--- src/rtl/display_hdmi_data_pack.sv ---
// rtl/display_hdmi_data_pack.sv - packs PACK_BIT/PIXEL_BIT active pixels per word with x/y word addressing
// Optional PACK_PARTIAL_FLUSH_EN: emit a zero-padded partial word when a line ends mid-group.
module display_hdmi_data_pack #(
  parameter int PIXEL_BIT  = 32,
  parameter int PACK_BIT   = 64,
  parameter int FIFO_WIDTH = 10
) (
  input  logic                  in_pclk,
  input  logic                  i_arst,
  input  logic                  in_de,
  input  logic                  in_hs,
  input  logic                  in_vs,
  input  logic [PIXEL_BIT-1:0]  in_data,
  output logic [FIFO_WIDTH-1:0] out_x,
  output logic [FIFO_WIDTH-1:0] out_y,
  output logic                  out_valid,
  output logic                  out_de,
  output logic                  out_hs,
  output logic                  out_vs,
  output logic [PACK_BIT-1:0]   out_data,
  output logic [FIFO_WIDTH-1:0] out_x_total
);

  localparam int PACK_DIV = PACK_BIT / PIXEL_BIT;
  localparam logic [3:0] LAST_P = 4'(PACK_DIV - 1);
  localparam logic [FIFO_WIDTH-1:0] ONE = FIFO_WIDTH'(1);

`ifdef PACK_PARTIAL_FLUSH_EN
  localparam bit FLUSH_EN = 1'b1;
`else
  localparam bit FLUSH_EN = 1'b0;
`endif

  logic [3:0]            pcnt;
  logic [PACK_BIT-1:0]   shreg;
  logic [PACK_BIT-1:0]   word_next;
  logic [FIFO_WIDTH-1:0] x_cnt;
  logic [FIFO_WIDTH-1:0] y_cnt;
  logic                  line_end;

  // out_de doubles as the one-cycle-delayed DE used for falling-edge detection
  assign line_end = out_de && !in_de;

  // first pixel of a group starts from a clean word so unused slots read as zero
  always_comb begin
    word_next = (pcnt == 4'd0) ? '0 : shreg;
    word_next[int'(pcnt) * PIXEL_BIT +: PIXEL_BIT] = in_data;
  end

  always_ff @(posedge in_pclk or posedge i_arst) begin
    if (i_arst) begin
      pcnt        <= '0;
      shreg       <= '0;
      x_cnt       <= '0;
      y_cnt       <= '0;
      out_x       <= '0;
      out_y       <= '0;
      out_valid   <= 1'b0;
      out_de      <= 1'b0;
      out_hs      <= 1'b0;
      out_vs      <= 1'b0;
      out_data    <= '0;
      out_x_total <= '0;
    end else begin
      out_de    <= in_de;
      out_hs    <= in_hs;
      out_vs    <= in_vs;
      out_valid <= 1'b0;
      if (in_de) begin
        shreg <= word_next;
        if (pcnt == LAST_P) begin
          pcnt      <= '0;
          out_valid <= 1'b1;
          out_data  <= word_next;
          out_x     <= x_cnt;
          out_y     <= y_cnt;
          x_cnt     <= x_cnt + ONE;
        end else begin
          pcnt <= pcnt + 4'd1;
        end
      end else begin
        pcnt <= '0;
        if (line_end) begin
          x_cnt <= '0;
          y_cnt <= y_cnt + ONE;
          // pcnt still holds the pre-fall count here, so nonzero means a partial group
          if (FLUSH_EN && pcnt != 4'd0) begin
            out_valid   <= 1'b1;
            out_data    <= shreg;
            out_x       <= x_cnt;
            out_y       <= y_cnt;
            out_x_total <= x_cnt;
          end else begin
            out_x_total <= x_cnt - ONE;
          end
        end
      end
      if (in_vs) begin
        y_cnt <= '0;
      end
    end
  end

endmodule
--- config.mk ---
export PLATFORM = asap7
export DESIGN_NAME = display_hdmi_data_pack
export DESIGN_NICKNAME = d
export VERILOG_FILES = /design/src/rtl/display_hdmi_data_pack.sv
export SDC_FILE = /design/constraint.sdc
export NUM_CORES = 1
export LEC_CHECK = 0
export BUFFER_PORTS_ARGS = -buffer_cell BUFx2_ASAP7_75t_R
export CAP_MARGIN = 15
export CORE_ASPECT_RATIO = 0.7
export CORE_MARGIN = 1
export CORE_UTILIZATION = 38
export CORNER = TC
export CTS_CLUSTER_DIAMETER = 8
export DETAILED_ROUTE_END_ITERATION = 8
export PLACE_DENSITY = 0.61
export SLEW_MARGIN = 20
export SYNTH_ARGS = -nofsm -noshare
export SYNTH_HDL_FRONTEND = slang
export SYNTH_SLANG_ARGS = --single-unit
--- constraint.sdc ---
# times in ps, capacitances in fF
create_clock -name in_pclk -period 672 [get_ports in_pclk]
set_input_delay 201.6 -clock in_pclk [delete_from_list [all_inputs] [get_ports in_pclk]]
set_output_delay 201.6 -clock in_pclk [all_outputs]
set_load 10 [all_outputs]
==> flow_summary.toml, run 1 <==
[outcome]
status = "complete, no violations"

[final_layout]
fin_util_pct = 48.0
drive_gt1_share_pct = 28.5
area_growth_pct = 22.9
num_antenna_cells = 0
finalNetCount = 967

[floorplan]
dieArea_um2 = 333
die_x_um = 21.4
initial_core_util_pct = 39.0
core_area_um2 = 256
fp-row-count = 49
ios = 135
die_h_um = 15.6

[synth]
synth.yosys.seq_area_share_pct = 58.5
synth_area_leaders = "DFFASRHQNx1 (58%), AO21x1 (7.2%), OA21x2 (5.3%), INVx1 (4.8%), NAND2x1 (4.5%)"
syn_avg_cell_area_um2 = 0.152
synthArstFlopShare_pct = 100
synth_top_area_share_pct = 58.5
yosysWarnings = 1
ys_seq_elements = 154
synth_top_cell_by_area = "DFFASRHQNx1"
synth.cell_area_um2 = 99.8
synthCells = 655
synth_cell_types = 31
ys.flop_type = "DFFASRHQNx1"

[routing]
drt-m2-wl_um = 853
drc = 0
wl_m4_um = 168
firstDrtPassIters = 3
postRouteAntennaNets = 0
drtIter0Drc = 170
m3_wirelength_um = 840
wl_um = 1940
vias_per_cell = 6.24
vias = 6500
post_drt_wl_per_cell_um = 1.86

[worst_setup_path]
crit_type = "in2reg"
required_ps = 731
arrival_ps = 503
worst_setup_path_end_kind = "flop"
cp-start-kind = "input port"
critPathMaxFanout = 46

[placement]
routabilityCongestion = 0.525
io_buffers = 134
dp_hpwl_um = 1330

[clock_network]
cts_tree = "done"
cts_resized = 0
clk_latency_ps = 85
cts-root-buf = "BUFx4"
holdBufCountCts = 0
post-cts-setup-buffers = 0
cts_buffer_depth = 2
htreeDepth = 4
clock-sinks = 154
cts-buffers-inserted = 17
cts.clk_slew.worst_paths_ps = 14

[timing]
hold_viol_final = 0
fin_crit_sh_pct = 66.1
rsz0062_at_grt = "no"
finalSetupTns_ps = 0
tightest_slew_ps = 155
fmax_ghz = 2.25
fin_crit_ps = 444
finalMaxSlewViolations = 0
slew_headroom_pct = 51.6
fin_skew_ps = 5.66
setup_viol = 0

[power_and_ir_drop]
p_per_area_nw_per_um2 = 6810
clkPwrFrac_pct = 31.0
irDropWorstVdd_mv = 1.83
seqPwrFrac_pct = 34.9
p_leak_nw = 78.4
swShare_pct = 38.1
p_sw_w = 0.000318
internal_power_w = 0.000517
pwr-share-comb_pct = 34.1

[worst_hold_path]
hold_path_class = "reg2reg"

[grt]
grt_start_max_net_pins = 86
grt_usage_pct = 7.21
grt.overflow.total = 0
grt_pass1_vias = 5971
grt_pass1_wl_um = 3050

[run]
drv_cap = 0
## registers in the layout (all words and copies together), names as in the netlist
signal,count
y_cnt,10
out_valid,1
out_y,10
shreg,32
out_vs,1
out_x_total,10
out_data,64
x_cnt,10
pcnt,4
out_hs,1
out_de,1
out_x,10
## final cells by class
type | count | area (µm²)
timing repair buffer | 143 | 11.0
tie | 154 | 6.74
sequential | 154 | 58.4
inverter | 110 | 4.88
clock inverter | 3 | 0.248
clock buffer | 29 | 5.25
fill | 1337 | 133
tap | 98 | 2.86
multi-input combinational | 350 | 33.3
## layer usage
layer	global-route usage (%)	vias to the layer above	share of wire, %
M6	0	0	0
M1	-	2463	-
M2	18.1	3638	44
M7	0	-	0
M3	12.3	307	43
M4	3.07	92	8.7
M5	2.47	0	4.1
## cell usage in the layout (no fill, tap or decap), types with 6 or more instances in the layout
cell type and count:
DFFASRHQNx1 154, TIEHIx1 154, BUFx2 137, INVx1 108
AO21x1 82, OA21x2 52, NAND2x1 51, AND3x1 46
NOR2x1 38, AND2x2 20, BUFx10 19, OR3x1 14
XNOR2x2 10, OAI21x1 8, AOI21x1 6, BUFx8 6
BUFx3 6
## path summary, 6_finish.rpt
| path | start | end | slack [ps] | depth (start not counted) |
|---|---|---|---|---|
| worst max-delay path | in_de | out_x[9] | 228 | 6 |
| worst min-delay path | out_x[1] | out_x[1] | 59 | 1 |
| worst max register to register | pcnt[1] | out_x[9] | 307 | 5 |
| worst min register to register | out_x[1] | out_x[1] | 59 | 1 |
| max in group asynchronous | i_arst | out_x_total[0] | 357 | 4 |
| min in group asynchronous | i_arst | out_data[15] | 136 | 2 |
## synth_stat cells, types with 2 or more instances
master       count
DFFASRHQNx1    154
INVx1          109
AO21x1          82
OA21x2          52
NAND2x1         51
AND3x1          46
NOR2x1          38
BUFx2           28
AND2x2          20
OR3x1           14
XNOR2x2         10
BUFx3            9
OAI21x1          8
AOI21x1          6
OR4x1            4
XOR2x2           4
AND4x1           3
AOI211x1         2
BUFx6f           2
OR2x2            2
## power by group through the flow
stage	registers [W]	logic, W	clock network, W
floorplan	0.000293	0.000236	0
global placement	0.000296	0.000285	0
detailed placement	0.000296	0.000286	0
CTS	0.000292	0.000286	0.000264
global route	0.000294	0.000296	0.000272
finish	0.000291	0.000285	0.000259
## per-stage QoR
step | setup WS (ps) | total power [W] | hold slack [ps] | area, µm² | std cells
2_1_floorplan | 52.4 | 0.000529 | 56.2 | 107 | 808
3_3_place_gp | 156 | 0.000581 | 59.0 | 117 | 1008
3_5_place_dp | 151 | 0.000582 | 59.1 | 117 | 1008
4_1_cts | 234 | 0.000842 | 59.9 | 122 | 1040
5_1_grt | 225 | 0.000861 | 61.5 | 123 | 1041
6_report | 228 | 0.000835 | 59.2 | 123 | 1041
## logic make-up after synthesis
| group | share of synthesized area [%] |
|---|---|
| simple gates | 16.2 |
| compound gates | 15.0 |
| flops | 58.5 |
| buf+inv | 8.09 |
| xor+xnor | 2.25 |
| other cells | 0.0438 |
## critical path: stages
cell and delay [ps]:
BUFx2 30, AND4x2 69, NAND2x2 18, INVx3 60, BUFx3 67, OA21x2 37
(Power assumes the default switching activity.)
==> run 2: changes to the inputs <==
- PLACE_DENSITY: 0.61 -> 0.63
- clock period: 672 -> 360 ps (I/O delays scaled with it)
==> run 2 against run 1 <==
Against the previous run:
- non-clock buffer count increased by 11
- sequential power increased by 86%
- sequential share of layout area decreased by 0.43 points
- total power increased by 88%
- die area unchanged
- clock power increased by 89%
- clock-buffer cell count decreased by 3
- worst setup slack got worse by 190 ps
- register-to-register slack got worse by 250 ps
- worst hold slack got worse by 35 ps
==> flow_summary.toml, run 2 (synthesis results as in run 1) <==
[power_and_ir_drop]
p_per_area_nw_per_um2 = 12700
p_leak_nw = 80.5
swShare_pct = 38.6
p_sw_w = 0.000606
seqPwrFrac_pct = 34.5
pwr-share-comb_pct = 34.3
clkPwrFrac_pct = 31.2
internal_power_w = 0.000963
irDropWorstVdd_mv = 4.14

[timing]
slew_headroom_pct = 50.7
hold_viol_final = 0
fin_skew_ps = 6.07
setup_viol = 0
fmax_ghz = 3.07
tightest_slew_ps = 158
finalMaxSlewViolations = 0
fin_crit_ps = 325
rsz0062_at_grt = "no"
fin_crit_sh_pct = 90.3
finalSetupTns_ps = 0

[final_layout]
multi_input_area_um2 = 33.3
regArea_um2 = 58.4
finalNetCount = 978
stdcell_area_um2 = 124
layout.cells.non_filler = 1052
top_register = "out_data"
nFillCells = 1378
num_antenna_cells = 0
area_growth_pct = 24.0
top_regs = "out_data: 64 flops, shreg: 32 flops"
largest_reg_flops = 64
drive_gt1_share_pct = 29.4
mostFrequentLayoutCells = "DFFASRHQNx1 (154), TIEHIx1 (154), BUFx2 (135), INVx1 (108), AO21x1 (82)"

[routing]
firstDrtPassIters = 4
vias_per_cell = 6.42
post_drt_wl_per_cell_um = 1.88
drc = 0
wl_um = 1980
drtIter0Drc = 150
postRouteAntennaNets = 0
vias = 6757

[worst_setup_path]
cp-start-kind = "flop"
critPathMaxFanout = 5
arrival_ps = 217
critPathTopFamily = "flip-flops"
cp_num_buf_inv = 2
crit_type = "reg2out"
worstRegToRegCells = 5
crit_path_max_incr_delay_ps = 76
crit_chain = "INVx1 > BUFx2"
required_ps = 252
worst_setup_path_end_kind = "primary output"
critical_path.slowest_cell = "DFFASRHQNx1"
rrSetupSlack_ps = 60
worstReg2RegStart = "pcnt[2]"
r2r_end = "shreg[3]"

[worst_hold_path]
hold_path_startpoint = "in_hs"
hold_depth = 1
hold_end = "out_hs"
hold_path_class = "in2reg"

[clock_network]
cts-root-buf = "BUFx4"
htreeDepth = 4
cts.clk_slew.worst_paths_ps = 17
clock-sinks = 154
cts-buffers-inserted = 17
post-cts-setup-buffers = 0
clk_latency_ps = 85
cts_resized = 0
cts_tree = "done"
holdBufCountCts = 0
cts_buffer_depth = 2

[floorplan]
fp-row-count = 49
initial_core_util_pct = 39.0
die_h_um = 15.6
dieArea_um2 = 333
ios = 135
core_area_um2 = 256
die_x_um = 21.4

[placement]
dpl.cell_count = 1020
routabilityCongestion = 0.547
dp_hpwl_um = 1390
io_buffers = 134
postPlaceCellArea_um2 = 118

[grt]
grt_start_max_net_pins = 65
grt_usage_pct = 7.40
grt_pass1_wl_um = 3130
grt_pass1_vias = 6099
grt.overflow.total = 0

[outcome]
status = "complete, no violations"

[run]
drv_cap = 0
[run 2: worst max-delay path by stage]
stage                start        to  cells after the start
floorplan            in_de  y_cnt[7]                      6
global placement     in_de  out_y[6]                      6
detailed placement   in_de  out_y[6]                      6
CTS                 out_de    out_de                      2
global route        out_de    out_de                      2
finish              out_de    out_de                      2
[run 2: metrics by stage]
step           hold slack [ps]  setup slack, ps  power (W)  utilization (%)
2_1_floorplan             56.2             45.0   0.000986                -
3_3_place_gp              57.9             42.8    0.00109             46.3
3_5_place_dp              58.9             38.8    0.00109             46.3
4_1_cts                   20.6             30.5    0.00158             48.4
5_1_grt                   17.6             25.3    0.00161             48.4
6_report                  24.3             34.8    0.00157             48.4
[run 2: power by group through the flow]
stage	Combinational, W	Sequential, W	Clock, W
2_1_floorplan	0.000441	0.000545	0
3_3_place_gp	0.000539	0.000549	0
3_5_place_dp	0.000541	0.000550	0
4_1_cts	0.000542	0.000542	0.000495
5_1_grt	0.000558	0.000545	0.000511
6_report	0.000538	0.000541	0.000489
[run 2: per-layer routing]
metal  routed length [µm]  up-vias  part of all wire (%)  GRT usage [%]
M1                      -     2485                     -              -
M7                      0        -                     0              0
M4                    197       92                    10           2.89
M5                     78        0                   3.9           2.49
M3                    841      419                    43           12.3
M6                      0        0                     0              0
M2                    859     3761                    43           19.2
[run 2: cell type report]
class | count | area share (%)
flip-flops and latches | 154 | 47.1
multi-input cells | 350 | 26.9
repair buffers | 154 | 9.77
tie cells | 154 | 5.44
clock buffers | 26 | 4.03
inverters | 110 | 3.94
well taps | 98 | 2.31
clock inverters | 6 | 0.447
==> run 3: changes to the inputs <==
- ABC_AREA: default -> 1
- CORE_ASPECT_RATIO: 0.7 -> 1.4
- PLACE_DENSITY: 0.63 -> 0.62
==> run 3 against run 2 <==
Against the previous run:
- non-clock buffer count increased by 1
- total power rose by 19%
- sequential share of layout area is 3.3 points lower
- synthesized cell count is 39% higher
- clock skew about the same
- clock-buffer cell count is 5 lower
- critical path depth is the same
==> flow_summary.toml, run 3 <==
[routing]
post_drt_wl_per_cell_um = 1.85
postRouteAntennaNets = 0
vias_per_cell = 6.12
firstDrtPassIters = 3
wl_um = 2580
drc = 0
drtIter0Drc = 166
vias = 8526

[placement]
routabilityCongestion = 0.543
dp_hpwl_um = 1820
pre_cts_slack_ps = 28.5
io_buffers = 134

[timing]
fmax_ghz = 3.17
finalSetupTns_ps = 0
setup_slack_ps = 44.6
fin_crit_ps = 315
fin_skew_ps = 6.05
setup_viol = 0
slew_headroom_pct = 57.2
rsz0062_at_grt = "no"
tightest_slew_ps = 137
fin_crit_sh_pct = 87.6
hold_viol_final = 0
finalMaxSlewViolations = 0

[worst_hold_path]
hold_path_class = "in2reg"
hold_depth = 1
hold_path_startpoint = "in_hs"
hold_end = "out_hs"

[clock_network]
cts-root-buf = "BUFx8"
clock-sinks = 186
cts_resized = 0
cts_tree = "done"
holdBufCountCts = 0
cts.clk_slew.worst_paths_ps = 14
htreeDepth = 4
clk_latency_ps = 81
cts_buffer_depth = 2
cts-buffers-inserted = 17
post-cts-setup-buffers = 0

[floorplan]
initial_core_util_pct = 38.5
ios = 135
core_area_um2 = 344
die_x_um = 17.8
dieArea_um2 = 428
die_h_um = 24.1
fp-row-count = 81

[synth]
synthAdderAreaFrac_pct = 0
synth_top_cell_by_area = "DFFASRHQNx1"
synthArstFlopShare_pct = 100
synth.cell_area_um2 = 132
ys_seq_elements = 186
synth.yosys.seq_area_share_pct = 53.3
synth_comb_area_leader = "compound AO/OA/AOI/OAI gates"
synthCells = 911
synth_compound_area_share_pct = 20.6
yosysWarnings = 1
synth_common_cells = "DFFASRHQNx1 (186), NOR2x1 (176), INVx1 (155), AO21x1 (131), AOI21x1 (72)"
synth_top_area_share_pct = 53.3
syn_avg_cell_area_um2 = 0.145
ys.flop_type = "DFFASRHQNx1"
synth-xor-area-share_pct = 0.728
synth_cell_types = 27
synth-simple-area-share_pct = 17.2
yosysMostFrequentCell = "DFFASRHQNx1"
synth_area_leaders = "DFFASRHQNx1 (53%), NOR2x1 (12%), AO21x1 (8.7%), AOI21x1 (6.4%), INVx1 (5.1%)"

[worst_setup_path]
worst_setup_path_end_kind = "primary output"
arrival_ps = 207
rrSetupSlack_ps = 53
required_ps = 252
crit_chain = "INVx1 > BUFx2"
worstRegToRegCells = 6
cp_num_buf_inv = 2
r2r_end = "out_data[45]"
critPathMaxFanout = 3
cp-start-kind = "flop"
crit_path_max_incr_delay_ps = 63
worstReg2RegStart = "pcnt[2]"
crit_type = "reg2out"
critPathTopFamily = "buffers and inverters"
critical_path.slowest_cell = "DFFASRHQNx1"

[power_and_ir_drop]
irDropWorstVdd_mv = 4.73
p_leak_nw = 106
p_per_area_nw_per_um2 = 11600

[grt]
grt_start_max_net_pins = 99
grt_pass1_wl_um = 4130
grt_usage_pct = 7.50
grt.overflow.total = 0
grt_pass1_vias = 7953

[final_layout]
drive_gt1_share_pct = 19.6
nFillCells = 1799
multi_input_area_um2 = 51.0
top_regs = "out_data: 64 flops, shreg: 64 flops"
finalNetCount = 1256
regArea_um2 = 70.5
area_growth_pct = 21.5
mostFrequentLayoutCells = "DFFASRHQNx1 (186), TIEHIx1 (186), NOR2x1 (176), INVx1 (153), BUFx2 (136)"
num_antenna_cells = 0

[run]
drv_cap = 0

[outcome]
status = "complete, no violations"
## run 3: cell count changes in the layout (fill, tap and decap cells not counted), sizes merged, moves of 12 or more
cell / before / now
INV: 116 / 166
AOI22: 0 / 33
AND3: 46 / 8
NAND2: 52 / 21
AND2: 20 / 36
AOI21: 6 / 72
TIEHI: 154 / 186
DFFASRHQN: 154 / 186
AO21: 83 / 131
NOR2: 38 / 177
OR3: 14 / 2
OA21: 52 / 7
## run 3: how the worst max path moves through the flow
stage / startpoint / endpoint / slack [ps] / depth (start not counted)
floorplan: i_arst / out_data[0] / 6 / 1
global placement: in_de / y_cnt[7] / 30 / 8
detailed placement: in_de / y_cnt[7] / 29 / 8
CTS: out_de / out_de / 40 / 2
global route: out_de / out_de / 36 / 2
finish: out_de / out_de / 45 / 2
## run 3: power by group
| group | switching [W] | internal [W] |
|---|---|---|
| Sequential | 0.0000367 | 0.000586 |
| Combinational | 0.000450 | 0.000175 |
| Clock | 0.000265 | 0.000359 |
## run 3: final cells by class
cell class | count | area share, %
Multi-Input combinational cell | 517 | 31.8
Tap cell | 162 | 2.94
Timing Repair Buffer | 155 | 7.62
Inverter | 156 | 4.31
Tie cell | 186 | 5.06
Sequential cell | 186 | 43.9
Clock inverter | 11 | 0.780
Clock buffer | 21 | 3.65
## run 3: cell families (layout without fill, tap and decap cells)
kind of cell              count (synthesis)  in the layout
and+or+nand+nor                         253            253
buffers and inverters                   207            343
AOI/OAI and AO/OA                       258            258
xor gates and xnor gates                  6              6
other                                     1            186
DFF                                     186            186
## run 3: layer usage
layer	global-route usage (%)	share of wire, %	vias to the layer above	wire length [µm]
M1	-	-	3281	-
M2	16.6	38	4799	991
M3	15.7	52	368	1330
M4	2.36	6.8	78	176
M5	2.15	2.9	0	74
M6	0	0	0	0
M7	0	0	-	0
## run 3: through the flow
step	area, µm²	hold WS, ps	util [%]	power [W]	std cells
floorplan	140	54.8	-	0.00115	1096
CTS	161	25.4	46.8	0.00189	1394
detailed placement	154	57.5	44.7	0.00126	1362
global route	161	25.0	46.8	0.00193	1394
finish	161	29.0	46.8	0.00187	1394
global placement	154	57.0	44.7	0.00126	1362
